File: config.mk
export PLATFORM = ihp-sg13g2
export DESIGN_NAME = lcd_timing_pattern_gen_flat
export DESIGN_NICKNAME = d
export VERILOG_FILES = /design/src/rtl/lcd_timing_pattern_gen_pkg.sv /design/src/rtl/lcd_timing_pattern_gen_if.sv /design/src/rtl/lcd_timing_pattern_gen_pattern_src.sv /design/src/rtl/lcd_timing_pattern_gen.sv /design/src/flat_wrapper.sv
export SDC_FILE = /design/constraint.sdc
export NUM_CORES = 1
export LEC_CHECK = 0
export ABC_AREA = 1
export BUFFER_PORTS_ARGS = -buffer_cell sg13g2_buf_2
export CAP_MARGIN = 40
export CORE_MARGIN = 35
export CORE_UTILIZATION = 53
export DETAILED_ROUTE_END_ITERATION = 6
export PLACE_DENSITY_LB_ADDON = 0.12
export SYNTH_ARGS = -nofsm -noshare
export SYNTH_HDL_FRONTEND = slang
export SYNTH_SLANG_ARGS = --single-unit
File: constraint.sdc
create_clock -name PixelClk -period 1.8 [get_ports PixelClk]
set_input_delay 0 -clock PixelClk [delete_from_list [all_inputs] [get_ports PixelClk]]
set_output_delay 0 -clock PixelClk [all_outputs]
set_load 0.01 [all_outputs]
File: src/rtl/lcd_timing_pattern_gen_pkg.sv
// Shared types and RGB565 colour constants for the LCD timing and pattern generator.
package lcd_pkg;

    typedef enum logic [1:0] {
        MODE_BARS  = 2'd0,
        MODE_SOLID = 2'd1,
        MODE_GRID  = 2'd2,
        MODE_CHECK = 2'd3
    } mode_t;

    localparam int R_W   = 5;
    localparam int G_W   = 6;
    localparam int B_W   = 5;
    localparam int RGB_W = R_W + G_W + B_W;

    localparam logic [RGB_W-1:0] RED     = 16'hF800;
    localparam logic [RGB_W-1:0] GREEN   = 16'h07E0;
    localparam logic [RGB_W-1:0] BLUE    = 16'h001F;
    localparam logic [RGB_W-1:0] YELLOW  = 16'hFFE0;
    localparam logic [RGB_W-1:0] MAGENTA = 16'hF81F;
    localparam logic [RGB_W-1:0] CYAN    = 16'h07FF;
    localparam logic [RGB_W-1:0] WHITE   = 16'hFFFF;
    localparam logic [RGB_W-1:0] GRAY    = 16'h8410;
    localparam logic [RGB_W-1:0] BLACK   = 16'h0000;

    function automatic logic [RGB_W-1:0] bar_color(input logic [2:0] idx);
        case (idx)
            3'd0:    bar_color = RED;
            3'd1:    bar_color = GREEN;
            3'd2:    bar_color = BLUE;
            3'd3:    bar_color = YELLOW;
            3'd4:    bar_color = MAGENTA;
            3'd5:    bar_color = CYAN;
            3'd6:    bar_color = WHITE;
            default: bar_color = GRAY;
        endcase
    endfunction

endpackage

File: src/rtl/lcd_timing_pattern_gen_if.sv
// Pattern-control inputs and RGB LCD pin bundle for lcd_timing_pattern_gen.
// No handshake: the generator streams one pixel per PixelClk; Mode/SolidColor are level inputs.
interface lcd_timing_pattern_gen_if;
    import lcd_pkg::*;

    logic [1:0]       Mode;
    logic [RGB_W-1:0] SolidColor;
    logic             LCD_DE;
    logic             LCD_HSYNC;
    logic             LCD_VSYNC;
    logic [R_W-1:0]   LCD_R;
    logic [G_W-1:0]   LCD_G;
    logic [B_W-1:0]   LCD_B;
    logic             FrameStart;
    logic [1:0]       ActiveMode;

    modport master (
        output Mode, SolidColor,
        input  LCD_DE, LCD_HSYNC, LCD_VSYNC, LCD_R, LCD_G, LCD_B, FrameStart, ActiveMode
    );

    modport slave (
        input  Mode, SolidColor,
        output LCD_DE, LCD_HSYNC, LCD_VSYNC, LCD_R, LCD_G, LCD_B, FrameStart, ActiveMode
    );

endinterface

File: src/rtl/lcd_timing_pattern_gen_pattern_src.sv
// Pattern source: bar/pitch counters and combinational RGB565 colour for the current pixel.
// LCD_PATTERN_SCROLL_EN adds a per-frame horizontal scroll offset.
module lcd_pattern_src
    import lcd_pkg::*;
#(
    parameter int H_ACTIVE   = 480,
    parameter int GRID_PITCH = 16,
    parameter int CW         = 16
) (
    input  logic             clk,
    input  logic             rst,
    input  logic             de,
    input  logic             x_load,
    input  logic             y_load,
    input  logic             y_adv,
    input  logic             frame_end,
    input  mode_t            active_mode,
    input  logic [RGB_W-1:0] solid,
    output logic [RGB_W-1:0] rgb
);

    localparam int BW = H_ACTIVE / 8;
    localparam int PW = (GRID_PITCH > 2) ? $clog2(GRID_PITCH) : 1;

    // Column state for one scrolled x position: bar index/remaining width and pitch phase.
    typedef struct packed {
        logic [CW-1:0] xs;
        logic [2:0]    bar;
        logic [CW-1:0] rem;
        logic [PW-1:0] col;
        logic          par;
    } col_t;

    function automatic col_t col_zero();
        col_zero     = '0;
        col_zero.rem = CW'(BW);
    endfunction

    function automatic col_t col_step(input col_t c);
        col_step = c;
        if (c.xs == CW'(H_ACTIVE - 1)) begin
            col_step = col_zero();
        end else begin
            col_step.xs = c.xs + CW'(1);
            // The last bar never advances, so it absorbs the remainder pixels.
            if (c.bar != 3'd7) begin
                if (c.rem == CW'(1)) begin
                    col_step.bar = c.bar + 3'd1;
                    col_step.rem = CW'(BW);
                end else begin
                    col_step.rem = c.rem - CW'(1);
                end
            end
            if (c.col == PW'(GRID_PITCH - 1)) begin
                col_step.col = '0;
                col_step.par = ~c.par;
            end else begin
                col_step.col = c.col + PW'(1);
            end
        end
    endfunction

    col_t          cur;
    col_t          org;
    logic [PW-1:0] row;
    logic          row_par;

`ifdef LCD_PATTERN_SCROLL_EN
    always_ff @(posedge clk) begin
        if (rst) begin
            org <= col_zero();
        end else if (frame_end) begin
            org <= col_step(org);
        end
    end
`else
    logic unused_frame_end;
    assign unused_frame_end = frame_end;
    assign org              = col_zero();
`endif

    always_ff @(posedge clk) begin
        if (rst) begin
            cur     <= col_zero();
            row     <= '0;
            row_par <= 1'b0;
        end else begin
            if (x_load) begin
                cur <= org;
            end else if (de) begin
                cur <= col_step(cur);
            end
            if (y_load) begin
                row     <= '0;
                row_par <= 1'b0;
            end else if (y_adv) begin
                if (row == PW'(GRID_PITCH - 1)) begin
                    row     <= '0;
                    row_par <= ~row_par;
                end else begin
                    row <= row + PW'(1);
                end
            end
        end
    end

    always_comb begin
        rgb = BLACK;
        if (de) begin
            case (active_mode)
                MODE_BARS:  rgb = bar_color(cur.bar);
                MODE_SOLID: rgb = solid;
                MODE_GRID:  rgb = (cur.col == '0 || row == '0) ? WHITE : BLACK;
                MODE_CHECK: rgb = (cur.par ^ row_par) ? WHITE : BLACK;
                default:    rgb = BLACK;
            endcase
        end
    end

endmodule

File: src/rtl/lcd_timing_pattern_gen.sv
// Parametrised LCD raster timing (HSYNC/VSYNC/DE) with four test patterns, all outputs registered.
// LCD_PATTERN_SCROLL_EN enables horizontal pattern scrolling inside lcd_pattern_src.
module lcd_timing_pattern_gen
    import lcd_pkg::*;
#(
    parameter int H_ACTIVE   = 480,
    parameter int H_FP       = 50,
    parameter int H_SYNC     = 4,
    parameter int H_BP       = 30,
    parameter int V_ACTIVE   = 272,
    parameter int V_FP       = 20,
    parameter int V_SYNC     = 2,
    parameter int V_BP       = 5,
    parameter bit HS_POL     = 1'b0,
    parameter bit VS_POL     = 1'b0,
    parameter int GRID_PITCH = 16,
    parameter int CW         = 16
) (
    input logic                      PixelClk,
    input logic                      RST,
    lcd_timing_pattern_gen_if.slave  bus
);

    localparam int H_TOTAL = H_SYNC + H_BP + H_ACTIVE + H_FP;
    localparam int V_TOTAL = V_SYNC + V_BP + V_ACTIVE + V_FP;
    localparam int H_START = H_SYNC + H_BP;
    localparam int V_START = V_SYNC + V_BP;

    logic [CW-1:0]    h_cnt;
    logic [CW-1:0]    v_cnt;
    mode_t            active_mode;
    logic [RGB_W-1:0] solid_q;
    logic             line_end, frame_end;
    logic             hs_act, vs_act, h_de, v_de, de;
    logic             x_load, y_load, y_adv;
    logic [RGB_W-1:0] rgb;

    logic             de_q, hs_q, vs_q, fs_q;
    logic [RGB_W-1:0] rgb_q;

    assign line_end  = (h_cnt == CW'(H_TOTAL - 1));
    assign frame_end = line_end && (v_cnt == CW'(V_TOTAL - 1));
    assign hs_act    = (h_cnt < CW'(H_SYNC));
    assign vs_act    = (v_cnt < CW'(V_SYNC));
    assign h_de      = (h_cnt >= CW'(H_START)) && (h_cnt < CW'(H_START + H_ACTIVE));
    assign v_de      = (v_cnt >= CW'(V_START)) && (v_cnt < CW'(V_START + V_ACTIVE));
    assign de        = h_de && v_de;
    // Column state is primed one pixel early; row state on the line before the first active line.
    assign x_load    = (h_cnt == CW'(H_START - 1));
    assign y_load    = line_end && (v_cnt == CW'(V_START - 1));
    assign y_adv     = line_end && v_de;

    always_ff @(posedge PixelClk) begin
        if (RST) begin
            h_cnt       <= '0;
            v_cnt       <= '0;
            active_mode <= MODE_BARS;
            solid_q     <= '0;
        end else begin
            h_cnt <= line_end ? '0 : h_cnt + CW'(1);
            if (line_end) begin
                v_cnt <= (v_cnt == CW'(V_TOTAL - 1)) ? '0 : v_cnt + CW'(1);
            end
            if (frame_end) begin
                active_mode <= mode_t'(bus.Mode);
                solid_q     <= bus.SolidColor;
            end
        end
    end

    lcd_pattern_src #(
        .H_ACTIVE   (H_ACTIVE),
        .GRID_PITCH (GRID_PITCH),
        .CW         (CW)
    ) u_src (
        .clk         (PixelClk),
        .rst         (RST),
        .de          (de),
        .x_load      (x_load),
        .y_load      (y_load),
        .y_adv       (y_adv),
        .frame_end   (frame_end),
        .active_mode (active_mode),
        .solid       (solid_q),
        .rgb         (rgb)
    );

    always_ff @(posedge PixelClk) begin
        if (RST) begin
            de_q  <= 1'b0;
            hs_q  <= ~HS_POL;
            vs_q  <= ~VS_POL;
            rgb_q <= '0;
            fs_q  <= 1'b0;
        end else begin
            de_q  <= de;
            hs_q  <= hs_act ? HS_POL : ~HS_POL;
            vs_q  <= vs_act ? VS_POL : ~VS_POL;
            rgb_q <= rgb;
            fs_q  <= (h_cnt == '0) && (v_cnt == '0);
        end
    end

    assign bus.LCD_DE     = de_q;
    assign bus.LCD_HSYNC  = hs_q;
    assign bus.LCD_VSYNC  = vs_q;
    assign bus.LCD_R      = rgb_q[RGB_W-1 -: R_W];
    assign bus.LCD_G      = rgb_q[B_W +: G_W];
    assign bus.LCD_B      = rgb_q[B_W-1:0];
    assign bus.FrameStart = fs_q;
    assign bus.ActiveMode = active_mode;

endmodule

File: src/flat_wrapper.sv
// flat-port wrapper written by rule: the top's interface ports become plain ports
module lcd_timing_pattern_gen_flat import lcd_pkg::*;
#(
    parameter int H_ACTIVE   = 480,
    parameter int H_FP       = 50,
    parameter int H_SYNC     = 4,
    parameter int H_BP       = 30,
    parameter int V_ACTIVE   = 272,
    parameter int V_FP       = 20,
    parameter int V_SYNC     = 2,
    parameter int V_BP       = 5,
    parameter bit HS_POL     = 1'b0,
    parameter bit VS_POL     = 1'b0,
    parameter int GRID_PITCH = 16,
    parameter int CW         = 16
)
  (PixelClk, RST, bus_Mode, bus_SolidColor, bus_LCD_DE, bus_LCD_HSYNC, bus_LCD_VSYNC, bus_LCD_R, bus_LCD_G, bus_LCD_B, bus_FrameStart, bus_ActiveMode);
  lcd_timing_pattern_gen_if bus_i ();
  input logic PixelClk;
  input logic RST;
  input wire logic [$bits(bus_i.Mode)-1:0] bus_Mode;
  input wire logic [$bits(bus_i.SolidColor)-1:0] bus_SolidColor;
  output wire logic [$bits(bus_i.LCD_DE)-1:0] bus_LCD_DE;
  output wire logic [$bits(bus_i.LCD_HSYNC)-1:0] bus_LCD_HSYNC;
  output wire logic [$bits(bus_i.LCD_VSYNC)-1:0] bus_LCD_VSYNC;
  output wire logic [$bits(bus_i.LCD_R)-1:0] bus_LCD_R;
  output wire logic [$bits(bus_i.LCD_G)-1:0] bus_LCD_G;
  output wire logic [$bits(bus_i.LCD_B)-1:0] bus_LCD_B;
  output wire logic [$bits(bus_i.FrameStart)-1:0] bus_FrameStart;
  output wire logic [$bits(bus_i.ActiveMode)-1:0] bus_ActiveMode;
  assign bus_i.Mode = bus_Mode;
  assign bus_i.SolidColor = bus_SolidColor;
  assign bus_LCD_DE = bus_i.LCD_DE;
  assign bus_LCD_HSYNC = bus_i.LCD_HSYNC;
  assign bus_LCD_VSYNC = bus_i.LCD_VSYNC;
  assign bus_LCD_R = bus_i.LCD_R;
  assign bus_LCD_G = bus_i.LCD_G;
  assign bus_LCD_B = bus_i.LCD_B;
  assign bus_FrameStart = bus_i.FrameStart;
  assign bus_ActiveMode = bus_i.ActiveMode;
  lcd_timing_pattern_gen #(.H_ACTIVE(H_ACTIVE), .H_FP(H_FP), .H_SYNC(H_SYNC), .H_BP(H_BP), .V_ACTIVE(V_ACTIVE), .V_FP(V_FP), .V_SYNC(V_SYNC), .V_BP(V_BP), .HS_POL(HS_POL), .VS_POL(VS_POL), .GRID_PITCH(GRID_PITCH), .CW(CW)) u_core (.PixelClk(PixelClk), .RST(RST), .bus(bus_i));
endmodule
# [Word level (Yosys, flattened, before mapping)]
# Index checks and enable logic that the tools add are counted.
[classes] n_div=0 n_addsub=7 n_eq_ne=18 magnitude_cmp=6 n_bitwise=4 n_reduce_logical=25 muxes=14 n_mul=0 n_shift=0
[ops] cell="16-bit one-hot mux with 7 select lines" n=1
[ops] cell="16-bit two-way mux" n=4
[ops] cell="16-bit one-hot mux with 4 select lines" n=1
[ops] cell="16-bit by 1-bit adder with 16-bit output, second input constant" n=3
[ops] cell="40-bit two-way mux" n=1
[ops] cell="16-bit by 9-bit equality test with 1-bit output, second input constant" n=2
[ops] cell="16-bit logical NOT" n=2
[ops] cell="19-bit two-way mux" n=1
[ops] cell="16-bit by 1-bit equality test with 1-bit output, second input constant" n=1
[ops] cell="16-bit by 10-bit equality test with 1-bit output, second input constant" n=1
[ops] cell="16-bit by 3-bit equality test with 1-bit output, second input constant" n=1
[ops] cell="16-bit by 6-bit equality test with 1-bit output, second input constant" n=1
[ops] cell="16-bit by 3-bit greater-or-equal comparator with 1-bit output, second input constant" n=1
[ops] cell="16-bit by 6-bit greater-or-equal comparator with 1-bit output, second input constant" n=1
[ops] cell="16-bit by 10-bit less-than comparator with 1-bit output, second input constant" n=1
[ops] cell="16-bit by 2-bit less-than comparator with 1-bit output, second input constant" n=1
[ops] cell="16-bit by 3-bit less-than comparator with 1-bit output, second input constant" n=1
[ops] cell="16-bit by 9-bit less-than comparator with 1-bit output, second input constant" n=1
[ops] cell="16-bit by 1-bit subtractor with 16-bit output, second input constant" n=1
[ops] cell="3-bit equality test, second input constant" n=3
[ops] cell="4-bit by 1-bit adder with 4-bit output, second input constant" n=2
[ops] cell="4-bit equality test, second input constant" n=2
[ops] cell="4-bit logical NOT" n=2
[ops] cell="4-bit two-way mux" n=2
[ops] cell="other kinds (18)" n=37
[totals] output_inout_bits=22 latchBits=0 mem_count=0 ff_bits=115 mem_bits_rw=0 rom_bits=0 wordCells=90

# [Depth between registers and ports, before layout]
# Gate-level depths: netlist (run 1).
[logic_depth] ltp_word=5 mapped_depth=14

# [Hierarchy]
# Synthesis (run 1) repeated with hierarchy kept, for this count alone.
[hier_totals] hier_cells=673 area_unflattened_um2=10267.6
[modules_own_cells] module="lcd_timing_pattern_gen" n_inst=1 cells_per_inst=341 area_each_um2=5651.9 seq_area_each_um2=3429.2
[modules_own_cells] module="lcd_pattern_src" n_inst=1 cells_per_inst=332 area_each_um2=4615.8 seq_area_each_um2=2204.5

# [Worst setup path after synthesis (run 1)]
# OpenSTA, ideal clock, no wires.
[synth_timing] path_type="register -> register" from="register u_core.h_cnt[10]" to="register u_core.u_src.cur[7] (netlist name)" t_required_ns=1.673 t_arrival_ns=1.181 setup_time_ns=0.127 path_stages_with_launch=14 setup_slack_ns=0.492 cell_sequence="dfrbpq_1 nor2_2 nand2_2 nor2_2 inv_2 nor2_2 o21ai_1 nand3_1 buf_4 nor2_2 nor2_2 inv_4 a21oi_2 nand3_1"
[synth_via] elab_chain_len=4 elab_cells_between_ends=7
[synth_lines] element="from (decl)" line_no="lcd_timing_pattern_gen.sv:29" text="logic [CW-1:0] h_cnt;"
[synth_lines] element="from (signal assigned)" line_no="lcd_timing_pattern_gen.sv:60" text="h_cnt <= line_end ? '0 : h_cnt + CW'(1);"
[synth_lines] element="16-bit by 6-bit greater-or-equal comparator with 1-bit output / 16-bit by 10-bit less-than comparator with 1-bit output (equally long branches)" line_no="lcd_timing_pattern_gen.sv:45" text="assign h_de = (h_cnt >= CW'(H_START)) && (h_cnt < CW'(H_START + H_ACTIVE));"
[synth_lines] element="1-bit logical AND" line_no="lcd_timing_pattern_gen.sv:45"
[synth_lines] element="1-bit logical AND" line_no="lcd_timing_pattern_gen.sv:47" text="assign de = h_de && v_de;"
[synth_lines] element="2-bit AND reduction (no line)"
[synth_lines] element="to (signal assigned)" line_no="lcd_timing_pattern_gen_pattern_src.sv:84" text="cur <= col_zero();"
[synth_lines] element="to (signal assigned)" line_no="lcd_timing_pattern_gen_pattern_src.sv:89" text="cur <= org;"
[synth_lines] element="to (signal assigned)" line_no="lcd_timing_pattern_gen_pattern_src.sv:91" text="cur <= col_step(cur);"
[synth_lines] element="to (decl)" line_no="lcd_timing_pattern_gen_pattern_src.sv:63" text="col_t cur;"
# Several ways; a longest one is shown, not always the timed one.
# A chain may end at the register's enable or synchronous reset.

# [Final worst setup path (run 1)]
[layout_timing] from="register u_core.h_cnt[6]" to="register u_core.u_src.cur[31] (netlist name)"
[layout_via] elab_chain_len=3 elab_cells_between_ends=6
[layout_lines] element="16-bit by 6-bit greater-or-equal comparator with 1-bit output / 16-bit by 10-bit less-than comparator with 1-bit output (equally long branches)" line_no="lcd_timing_pattern_gen.sv:45"
[layout_lines] element="1-bit logical AND" line_no="lcd_timing_pattern_gen.sv:45"
[layout_lines] element="1-bit logical AND" line_no="lcd_timing_pattern_gen.sv:47"
# Several ways; a longest one is shown, not always the timed one.

==> summary.md, run 1 <==
| Metric | Value |
|---|---|
| Status | finished with violations |
| Failing checks | max-fanout violations |
| Ant. Diodes | 0 |
| CTS max path bufs | 3 |
| CP startpoint | u_core.h_cnt[6] |
| Metal2 WL | 10200 µm |
| Crit Path Class | register to register |
| First-pass detailed-route iteration total | 4 |
| Well Taps | 0 |
| Routed WL | 18900 µm |
| Static Leak | 0.437 µW |
| Max Cap Violations | 0 |
| Initial DRC Count | 218 |
| DR WL Metal4 | 406 µm |
| Sequential share of the synthesized area | 53.0% |
| Share of cells above drive strength 1 | 17.3% |
| Synth Flop Type | dfrbpq_1 |
| Netlist cell types | 33 |
| Vias per std cell | 5.39 |
| Placer Congestion | 0.506 |
| Placed Instances | 853 |
| Maximum VDD drop | 11.0 mV |
| GRT Metal2 Usage | 14.0% |
| Worst setup EP type | register |
| Critical Path End | u_core.u_src.cur[31] |
| Yosys warns | 1 |
| FF-to-FF Start | u_core.h_cnt[6] |
| Synth Register Bits | 115 |
| Total track usage | 5.65% |
| DR vias | 5046 |
| Worst-margin pin slew | 0.334 ns |
| Metal3 usage | 9.04% |
| Metal4 GRT Util | 0% |
| Vias in the first global route | 5200 |
| I/O pins | 42 |
| DIE HEIGHT | 212 µm |
| Final ANT Viol Nets | 0 |
| Site Rows | 36 |
| GR Overflow Total | 0 |
| TritonCTS Sinks | 115 |
| Final Cycle Share | 91.2% |
| Busiest layer in global routing | Metal2 |
| Worst relative slew slack | 86.7% |
| Cell Pwr Density | 531 nW/µm² |
| Initial antenna violation count | 0 |
| Clock root buffer master | buf_8 |
| Placed cell areas | 11800 µm² |
| Synth Instances | 693 |
| Initial Utilization | 55.2% |
| Max-slew violations | 0 |
| Final Instance Area | 13700 µm² |
| Worst-skew pair later-pin latency | 0.37 ns |
| Reg2reg end | u_core.u_src.cur[31] |
| CTS Buf Count | 49 |
| DR WL/cell | 20.2 µm |
| Clock slew at reported path FFs | 0.03 ns |
| Residual DRC | 0 |
| Finished Layout Cells | 936 |
| F_max | 609 MHz |
| Hold_sp | bus_SolidColor[15] |
| # H-tree levels | 5 |
| Hold WS | 0.186 ns |
| Final hold violation count | 0 |
| RSZ-0062 raised after global routing | false |
| Metal3 wire length | 8240 µm |
| Setup Skew | 0.00847 ns |
| Die footprint | 44800 µm² |
| Core area | 19300 µm² |
| Fin nets | 945 |
| Fill count | 889 |
| R2R cell count | 12 |
| Port buffer count | 41 |
| Worst path arrival time | 1.87 ns |
| Largest net degree at the start of global routing | 17 |
| Area grow syn2layout | 28.8% |
| CTS tree | built |
| Synth Cell Area | 10600 µm² |
| Crit start category | register |
| Register-to-register setup slack | 0.16 ns |
| Post-DP HPWL | 13700 µm |
| Hold/Removal Path Class | input pin to register |
| Die W | 212 µm |
| Max-fanout violation count | 1 |
| Crit path max fanout | 8 |
| Final Core Density | 71.1% |
| Post-layout min period | 1.64 ns |
| First-pass GRT wire length | 30400 µm |
| Avg Cell Area, Syn | 15.3 µm² |
| Final setup violation count | 0 |
| Final TNS setup | 0 ns |
| Required @ worst endpoint | 2.03 ns |
stage by stage:
stage               power, µW  setup WS, ns
floorplan                3550         0.492
global placement         3580         0.216
detailed placement       3580         0.131
CTS                      7310         0.116
global route             7460        0.0249
finish                   7270         0.158
power by group:
group | internal, µW | switching, µW | total (µW)
combinational | 47.9 | 75.7 | 124
sequential | 3460 | 3.57 | 3460
clock | 2650 | 1030 | 3680
total | 6160 | 1110 | 7270
layout by cell type (no fill, tap or decap):
cell type and count:
nor3_2 9, dfrbpq_1 115, nor4_1 11, inv_4 3
dlygate4sd3_1 19, inv_1 104, nand3_1 24, buf_2 43
nor2_2 24, nor3_1 63, a21oi_2 2, nand2b_2 2
and3_1 2, a21oi_1 55, nand3b_1 2, nand4_1 16
xor2_1 2, nand2_2 16, inv_2 10, buf_16 16
tiehi 115, buf_8 33, and2_1 7, a221oi_1 1
nand2b_1 13, buf_1 24, o21ai_1 42, nor2_1 74
nor4_2 1, xnor2_1 7, nor2b_2 3, nand2_1 65
nor2b_1 6, a22oi_1 6, or2_1 1
worst min path at each step:
| stage | end | slack (ns) | cells past startpoint |
|---|---|---|---|
| 2_1_floorplan | u_core.bus.ActiveMode[1] | 0.1 | 2 |
| 3_3_place_gp | u_core.solid_q[11] | 0.16 | 3 |
| 3_5_place_dp | u_core.solid_q[14] | 0.17 | 3 |
| 4_1_cts | u_core.solid_q[14] | 0.16 | 4 |
| 5_1_grt | u_core.solid_q[11] | 0.16 | 4 |
| 6_report | u_core.solid_q[15] | 0.19 | 4 |
registers in the layout (all words and copies together), names as in the netlist, 2 cells and up:
register and cells:
u_core.u_src.row 4, u_core.h_cnt 16, u_core.bus.ActiveMode 2, u_core.v_cnt 16, u_core.solid_q 16, u_core.rgb_q 16
u_core.u_src.cur 40
routing by layer:
layer | vias up | share of wire [%]
Metal5 | - | 0.0053
Metal4 | 2 | 2.2
Metal2 | 2215 | 54
Metal1 | 2733 | -
Metal3 | 96 | 44
cell usage after synthesis, types with 2 or more instances:
| master | instances | area share, % |
|---|---|---|
| buf_1 | 9 | 0.61 |
| nor3_1 | 63 | 5.4 |
| nor3_2 | 9 | 1.4 |
| nand2_2 | 16 | 1.6 |
| nor2_1 | 74 | 5.0 |
| nand3b_1 | 2 | 0.24 |
| nand4_1 | 16 | 1.6 |
| dfrbpq_1 | 115 | 53 |
| inv_4 | 3 | 0.31 |
| and3_1 | 2 | 0.24 |
| buf_4 | 5 | 0.68 |
| xor2_1 | 2 | 0.27 |
| xnor2_1 | 7 | 0.96 |
| nor2b_1 | 6 | 0.51 |
| inv_2 | 10 | 0.68 |
| inv_1 | 91 | 4.7 |
| o21ai_1 | 42 | 3.6 |
| and2_1 | 7 | 0.60 |
| nand3_1 | 24 | 2.0 |
| a21oi_2 | 2 | 0.27 |
| a21oi_1 | 55 | 4.7 |
| nand2b_2 | 2 | 0.27 |
| nor2b_2 | 3 | 0.36 |
| buf_8 | 3 | 0.67 |
| nand2b_1 | 13 | 1.1 |
| a22oi_1 | 6 | 0.61 |
| nor2_2 | 24 | 2.5 |
| nand2_1 | 65 | 4.4 |
| buf_2 | 2 | 0.17 |
| nor4_1 | 12 | 1.2 |
critical path, stage by stage (launching register included):
cell      delay [ns]
dfrbpq_1        0.22
nor2_2          0.08
nand2_2         0.09
nor2_2          0.07
nand2_1         0.09
o21ai_1         0.11
nand3_1         0.10
buf_2           0.14
buf_1           0.16
nor3_1          0.19
and2_1          0.14
nor2_1          0.04
nor3_1          0.07
what timing repair did:
| action | CTS | global route |
|---|---|---|
| hold buffers | 19 | 0 |
| hold endpoints to repair | 30 | 0 |
| setup buffers | 0 | 2 |
| endpoints found under the setup margin | 0 | 3 |
| resized for setup | 0 | 1 |
kinds of logic (layout without fill, tap and decap cells):
kind of cell / after synthesis / in the layout / share of synthesized area (%)
DFF: 115 / 115 / 53.0
xor gates and xnor gates: 9 / 9 / 1.23
other: 1 / 115 / 0.0682
buffers and inverters: 123 / 252 / 7.78
AOI/OAI and AO/OA: 106 / 106 / 9.30
and+or+nand+nor: 339 / 339 / 28.7
area by class of cell:
| type | count | area (µm²) | area share, % |
|---|---|---|---|
| repair buffers | 86 | 875 | 6.38 |
| clock inverters | 13 | 70.8 | 0.517 |
| multi-input cells | 454 | 4180 | 30.5 |
| flip-flops and latches | 115 | 5630 | 41.1 |
| tie cells | 115 | 835 | 6.09 |
| inverters | 104 | 601 | 4.38 |
| clock buffers | 49 | 1500 | 11.0 |
(Power assumes the default switching activity.)
==> run 2: changes to the inputs <==
- CELL_PAD_IN_SITES_DETAIL_PLACEMENT: not set -> 0
- CELL_PAD_IN_SITES_GLOBAL_PLACEMENT: not set -> 2
- CORE_UTILIZATION: 53 -> 36
- clock period: 1.8 -> 1.5 ns (I/O delays scaled with it)
==> run 2 against run 1 <==
  * Sequential cell count unchanged
  * Via count increased by 0.89%
  * Largest cell class unchanged
  * The run still ends with max-fanout violations unresolved
  * Wire length increased by 6.2%
  * Sequential share of layout area decreased by 2.0 points
  * Sequential power increased by 20%
  * Global-route usage decreased by 1.0 points
  * Worst setup slack got worse by 0.13 ns
  * Total power increased by 20%
  * Largest power group unchanged
==> summary.md, run 2 (synthesized netlist as in run 1, its figures left out) <==
| Metric | Value |
|---|---|
| Commonest cells after routing, fill and taps aside | tiehi (115), dfrbpq_1 (102), inv_1 (100) |
| Crit Path Class | register to register |
| Placed cell areas | 12200 µm² (+3.5%) |
| Max-fanout violation count | 1 (unchanged) |
| Port buffer count | 41 (unchanged) |
| F_max | 681 MHz (+12%) |
| Final ANT Viol Nets | 0 (unchanged) |
| Core area | 28600 µm² (+48%) |
| Residual DRC | 0 (unchanged) |
| Worst path arrival time | 1.71 ns (-0.16 ns) |
| # H-tree levels | 5 (unchanged) |
| Routed WL | 20100 µm (+6.2%) |
| Post-route setup slack | 0.0318 ns (-0.126 ns) |
| Fin nets | 1019 (+7.8%) |
| Vias in the first global route | 5322 (+2.3%) |
| Most common cell after layout, fill and taps aside | tiehi |
| Vias per std cell | 5.04 (-6.5%) |
| Site Rows | 44 (+22%) |
| Final Core Density | 50.6% (-20 points) |
| Initial antenna violation count | 0 (unchanged) |
| Die footprint | 58500 µm² (+31%) |
| Cell Pwr Density | 603 nW/µm² (+14%) |
| First-pass GRT wire length | 32000 µm (+5.3%) |
| Reg2reg end | u_core.u_src.cur[13] |
| Crit path max fanout | 7 (-1) |
| FF-to-FF Start | u_core.v_cnt[0] |
| Final TNS setup | 0 ns (unchanged) |
| Well Taps | 0 (unchanged) |
| Final Instance Area | 14500 µm² (+5.6%) |
| Worst-margin pin slew | 0.245 ns (-0.0883 ns) |
| Required @ worst endpoint | 1.74 ns (-0.29 ns) |
| Post-DP HPWL | 15300 µm (+12%) |
| Share of cells above drive strength 1 | 21.7% (+4.4 points) |
| Critical Path End | u_core.u_src.cur[13] |
| Static Leak | 0.953 µW (+120%) |
| Post-layout min period | 1.47 ns (-0.174 ns) |
| Crit start category | register |
| Largest net degree at the start of global routing | 17 (unchanged) |
| Worst-skew pair later-pin latency | 0.37 ns (about the same) |
| Worst setup EP type | register |
| Register-to-register setup slack | 0.03 ns (-0.13 ns) |
| DR vias | 5091 (+0.89%) |
| Max FFs per register | 40 (unchanged) |
| Clock slew at reported path FFs | 0.02 ns (about the same) |
| Worst relative slew slack | 90.2% (+3.5 points) |
| Die W | 242 µm (+14%) |
| Final hold violation count | 0 (unchanged) |
| Placer Congestion | 0.493 (-2.4%) |
| Failing checks | max-fanout violations |
| DR WL Metal4 | 203 µm (-50%) |
| Setup Skew | 0.00660 ns (-0.00186 ns) |
| I/O pins | 42 (unchanged) |
| RSZ-0062 raised after global routing | true |
| Max Cap Violations | 0 (unchanged) |
| TritonCTS Sinks | 115 (unchanged) |
| Area grow syn2layout | 36.0% |
| GR Overflow Total | 0 (unchanged) |
| R2R cell count | 14 (+2) |
| Clock root buffer master | buf_8 |
| Ant. Diodes | 0 (unchanged) |
| Dpl ws | 0.0130 ns (-0.118 ns) |
| DR WL/cell | 19.9 µm (-1.6%) |
| Overall Power | 8720 µW (+20%) |
| Reg with most FFs | u_core.u_src.cur |
| Hold/Removal Path Class | input pin to register |
| CP startpoint | u_core.v_cnt[0] |
| Initial Utilization | 37.2% (-18 points) |
| Maximum VDD drop | 15.9 mV (+45%) |
| Status | finished with violations |
| CTS tree | built |
| Max-slew violations | 0 (unchanged) |
| First-pass detailed-route iteration total | 4 (unchanged) |
| CTS Buf Count | 49 (unchanged) |
| DIE HEIGHT | 242 µm (+14%) |
| Metal2 WL | 11000 µm (+7.3%) |
| Initial DRC Count | 190 (-13%) |
| Final Cycle Share | 97.9% (+6.7 points) |
| Metal3 wire length | 8870 µm (+7.6%) |
| Total track usage | 4.62% (-1.0 points) |
| Final setup violation count | 0 (unchanged) |
| CTS max path bufs | 3 (unchanged) |
## run 2: cell count changes in the layout (fill, tap and decap cells not counted), moves of 2 or more
cell / before / now
buf_1: 24 / 80
buf_2: 43 / 55
buf_4: 0 / 4
buf_8: 33 / 35
dfrbpq_1: 115 / 102
dfrbpq_2: 0 / 13
inv_1: 104 / 100
inv_2: 10 / 13
nand2_1: 65 / 57
nand2_2: 16 / 24
nor2_1: 74 / 69
nor2_2: 24 / 29
nor3_1: 63 / 57
nor3_2: 9 / 15
## run 2: critical path, cell delays in order, from the launching register on
cell,delay [ns]
dfrbpq_2,0.18
nand2_2,0.08
nor2_2,0.11
nor2_2,0.06
nand2_2,0.05
nand2_2,0.04
nor2_2,0.10
nand3_1,0.09
buf_4,0.11
nor2_2,0.11
inv_2,0.05
nor2_2,0.13
buf_1,0.10
nand2b_1,0.06
a21oi_1,0.07
## run 2: through the flow
step / cells / hold slack, ns
floorplan: 807 / 0.0995
global placement: 904 / 0.166
detailed placement: 904 / 0.168
CTS: 985 / 0.151
global route: 1010 / 0.151
finish: 1010 / 0.175
## run 2: repair_timing
action / CTS / global route
endpoints found under the setup margin: 2 / 77
pin swaps: 1 / 28
setup buffers: 0 / 25
hold buffers: 19 / 0
resized for setup: 1 / 53
endpoints found under the hold margin: 26 / 0
## run 2: cell type report
type / instances / area [µm²]
inverter: 104 / 611
sequential: 115 / 5660
clock inverter: 13 / 70.8
fill: 1719 / 14100
clock buffer: 49 / 1500
multi-input combinational: 454 / 4290
timing repair buffer: 160 / 1500
tie: 115 / 835
## run 2: metal layers
metal | vias to the layer above | GRT usage (%) | part of all wire [%]
Metal5 | - | 0 | 0
Metal4 | 0 | 0.0811 | 1.0
Metal3 | 31 | 7.72 | 44
Metal2 | 2182 | 11.0 | 55
Metal1 | 2878 | - | -
## run 2: how the worst min path moves through the flow
stage	cells after the start	endpoint	startpoint
floorplan	2	u_core.bus.ActiveMode[1]	bus_Mode[1]
global placement	3	u_core.solid_q[5]	bus_SolidColor[5]
detailed placement	3	u_core.solid_q[10]	bus_SolidColor[10]
CTS	4	u_core.solid_q[7]	bus_SolidColor[7]
global route	4	u_core.solid_q[5]	bus_SolidColor[5]
finish	4	u_core.solid_q[5]	bus_SolidColor[5]
## run 2: where the power goes
group | switching [µW] | internal (µW) | total [µW]
Combinational | 89.9 | 63.2 | 153
Clock | 1230 | 3180 | 4410
Sequential | 3.92 | 4150 | 4160
Total | 1320 | 7400 | 8720
==> run 3: changes to the inputs <==
- ABC_AREA: 1 -> not set
- CORE_UTILIZATION: 36 -> 37
==> run 3 against run 2 <==
  * The flow finishes with violations (max-fanout violations, negative setup slack)
  * Combinational power barely moved
  * Hold slack got worse by 0.010 ns
  * Die area rose by 0.64%
  * Largest power group unchanged
  * Sequential cell count did not move
  * Clock power barely moved
  * Final area rose by 5.4%
  * Count of clock-buffer cells in the layout did not move
==> summary.md, run 3 <==
| Metric | Value |
|---|---|
| Status | finished with violations |
| Failing checks | max-fanout violations, negative setup slack |
| Yosys warns | 1 (unchanged) |
| Required @ worst endpoint | 1.73 ns (about the same) |
| Count leader, synth | dfrbpq_1 |
| Synth Instances | 667 (-3.8%) |
| Vias in the first global route | 5495 (+3.3%) |
| Commonest cells after routing, fill and taps aside | tiehi (115), dfrbpq_1 (111), buf_1 (102) |
| Final TNS setup | -0.0110 ns (-0.0110 ns) |
| Sequential share of the synthesized area | 51.1% (-1.9 points) |
| Main combinational cell family by area after synthesis | simple AND/OR/NAND/NOR gates |
| Netlist cell types | 37 (+12%) |
| Die W | 243 µm (+0.32%) |
| Routed WL | 21700 µm (+8.2%) |
| Share of cells above drive strength 1 | 19.3% (-2.4 points) |
| Post-DP HPWL | 15900 µm (+3.6%) |
| Crit start category | register |
| Cell Pwr Density | 574 nW/µm² (-4.7%) |
| Worst path arrival time | 1.75 ns (+0.04 ns) |
| Initial antenna violation count | 0 (unchanged) |
| CTS max path bufs | 3 (unchanged) |
| Fin nets | 1010 (-0.88%) |
| Crit Path Class | register to register |
| # H-tree levels | 5 (unchanged) |
| Cell family with most CP delay | simple AND/OR/NAND/NOR gates |
| TritonCTS Sinks | 115 (unchanged) |
| Register-to-register setup slack | -0.01 ns (-0.04 ns) |
| First-pass GRT wire length | 34100 µm (+6.5%) |
| Max-fanout violation count | 1 (unchanged) |
| FF-to-FF Start | u_core.v_cnt[2] |
| I/O pins | 42 (unchanged) |
| Synth Register Bits | 115 (unchanged) |
| Total track usage | 4.86% (+0.25 points) |
| Overall Power | 8760 µW (+0.43%) |
| Reg2reg end | u_core.u_src.cur[8] |
| Avg Cell Area, Syn | 16.5 µm² (+7.7%) |
| Core area | 28700 µm² (+0.28%) |
| Synth Flop Type | dfrbpq_1 |
| Post-route setup slack | -0.0110 ns (-0.0427 ns) |
| Worst-skew pair later-pin latency | 0.37 ns (about the same) |
| Most instantiated cells after synthesis | dfrbpq_1 (115), nor2_1 (79), nand2_1 (75) |
| Well Taps | 0 (unchanged) |
| Initial DRC Count | 174 (-8.4%) |
| RSZ-0062 raised after global routing | true |
| Bufs and invs on worst path | 3 (unchanged) |
| Port buffer count | 41 (unchanged) |
| Crit path max fanout | 5 (-2) |
| Compound-Gate Fraction of Synth Area | 8.67% (-0.63 points) |
| Simple-Gate Fraction of Synth Area | 27.0% (-1.6 points) |
| Final Cycle Share | 101% (+2.8 points) |
| Critical Path End | u_core.u_src.cur[8] |
| Site Rows | 44 (unchanged) |
| Area grow syn2layout | 38.2% |
| Worst-margin pin slew | 0.395 ns (+0.150 ns) |
| Post-synth top area cell | dfrbpq_1 |
| Clock slew at reported path FFs | 0.03 ns (about the same) |
| Residual DRC | 0 (unchanged) |
| DR WL/cell | 21.7 µm (+9.2%) |
| Vias per std cell | 5.39 (+6.9%) |
| Metal2 WL | 12300 µm (+12%) |
| Placer Congestion | 0.501 (+1.5%) |
| Initial Utilization | 38.5% (+1.3 points) |
| Largest net degree at the start of global routing | 17 (unchanged) |
| Synth top area cells | dfrbpq_1 (51%), a21oi_1 (5.6%), nor2_1 (5.2%) |
| Synth Cell Area | 11000 µm² (+3.7%) |
| F_max | 662 MHz (-2.8%) |
| DR WL Metal4 | 202 µm (-0.49%) |
| Post-synthesis xor/xnor area fraction | 6.97% (+5.7 points) |
| Top-area cell type share of the netlist area | 51.1% (-1.9 points) |
| Post-layout min period | 1.51 ns (+0.0427 ns) |
| Final setup violation count | 2 (+2) |
| Setup Skew | 0.00518 ns (-0.00143 ns) |
| CP max-delay cell | or4_2 |
| Clock root buffer master | buf_8 |
| GR Overflow Total | 0 (unchanged) |
| CTS Buf Count | 49 (unchanged) |
| Max-slew violations | 0 (unchanged) |
| Ant. Diodes | 0 (unchanged) |
| Worst setup EP type | register |
| DR vias | 5392 (+5.9%) |
| Post-synthesis mux area share | 0.165% (+0.16 points) |
| Metal3 wire length | 9170 µm (+3.4%) |
| Most common cell after layout, fill and taps aside | tiehi |
| Final hold violation count | 0 (unchanged) |
| CP startpoint | u_core.v_cnt[2] |
| Max Cap Violations | 0 (unchanged) |
| CTS tree | built |
| Worst relative slew slack | 84.2% (-6.0 points) |
| Final ANT Viol Nets | 0 (unchanged) |
| Maximum VDD drop | 10.6 mV (-34%) |
| Crit path largest cell delay | 0.28 ns (+0.10 ns) |
| DIE HEIGHT | 243 µm (+0.32%) |
| Die footprint | 58900 µm² (+0.64%) |
| WP depth | 9 (-5) |
| Crit-path cells | buf_1, and3_1, nor4_2, buf_2, or4_1, buf_8, or4_2, o21ai_1, nand3b_1 |
| Static Leak | 0.930 µW (-2.5%) |
| Hold/Removal Path Class | input pin to register |
| Max FFs per register | 40 (unchanged) |
| Reg with most FFs | u_core.u_src.cur |
| R2R cell count | 9 (-5) |
| First-pass detailed-route iteration total | 4 (unchanged) |
-- run 3: cell count changes after synthesis, moves of 10 or more --
cell / change
a21oi_1: +13
and4_1: +11
buf_1: +19
buf_2: +14
inv_1: -72
inv_2: -10
nand2_1: +10
nand2_2: -15
nand4_1: +10
nor2_2: -21
nor3_1: -42
o21ai_1: -16
xnor2_1: +10
xor2_1: +34
-- run 3: worst min path at each step --
stage | startpoint | endpoint | cells past startpoint
after floorplan | bus_Mode[0] | u_core.bus.ActiveMode[0] | 2
after CTS | RST | u_core.h_cnt[0] | 3
after global placement | RST | u_core.h_cnt[0] | 2
final | RST | u_core.h_cnt[0] | 3
after global routing | RST | u_core.h_cnt[0] | 3
after detailed placement | RST | u_core.h_cnt[0] | 2
-- run 3: tightest hold or removal path: stages --
cell and delay, ns:
dlygate4sd3_1 0.35, buf_2 0.11, nor2_1 0.04
-- run 3: cells by family (layout without fill, tap and decap cells) --
group / count (synthesis) / count (layout)
AO/OA/AOI/OAI: 102 / 102
XOR/XNOR: 53 / 53
buffers and inverters: 74 / 294
flip-flops: 115 / 115
multiplexers: 1 / 1
other: 1 / 115
AND/OR/NAND/NOR: 321 / 321
-- run 3: per-stage QoR --
stage          setup slack [ns]  instances  util, %  cell area [µm²]  hold slack [ns]
2_1_floorplan            0.0129        781        -            11900            0.110
3_3_place_gp            -0.0277        881     44.1            12600            0.177
3_5_place_dp            -0.0829        881     44.1            12600            0.178
4_1_cts                 0.00511        979     51.2            14700            0.157
5_1_grt                 -0.0676       1001     53.2            15200            0.174
6_report                -0.0110       1001     53.2            15200            0.165
-- run 3: metal layers --
layer   up-vias  share of wire, %  GRT usage [%]
Metal5        -                 0              0
Metal3       63                42           7.78
Metal4        0              0.93              0
Metal2     2405                57           12.1
Metal1     2924                 -              -
-- run 3: cell type report --
cell class              count  area, µm²
fillers                  1649      13400
flip-flops and latches    115       5640
multi-input cells         477       4880
repair buffers            213       2210
clock buffers              49       1500
tie cells                 115        835
inverters                  19        103
clock inverters            13       70.8
-- run 3: where the power goes --
group | internal, µW | total [µW] | switching [µW]
Clock | 3180 | 4430 | 1250
Combinational | 66.7 | 156 | 89.6
Sequential | 4160 | 4170 | 8.66
-- run 3: what timing repair did --
item | 4_1_cts | 5_1_grt
pin swaps | 5 | 33
hold buffers | 19 | 0
setup buffers | 17 | 24
gates resized for setup | 4 | 71
setup endpoints to repair | 15 | 82
endpoints found under the hold margin | 28 | 0
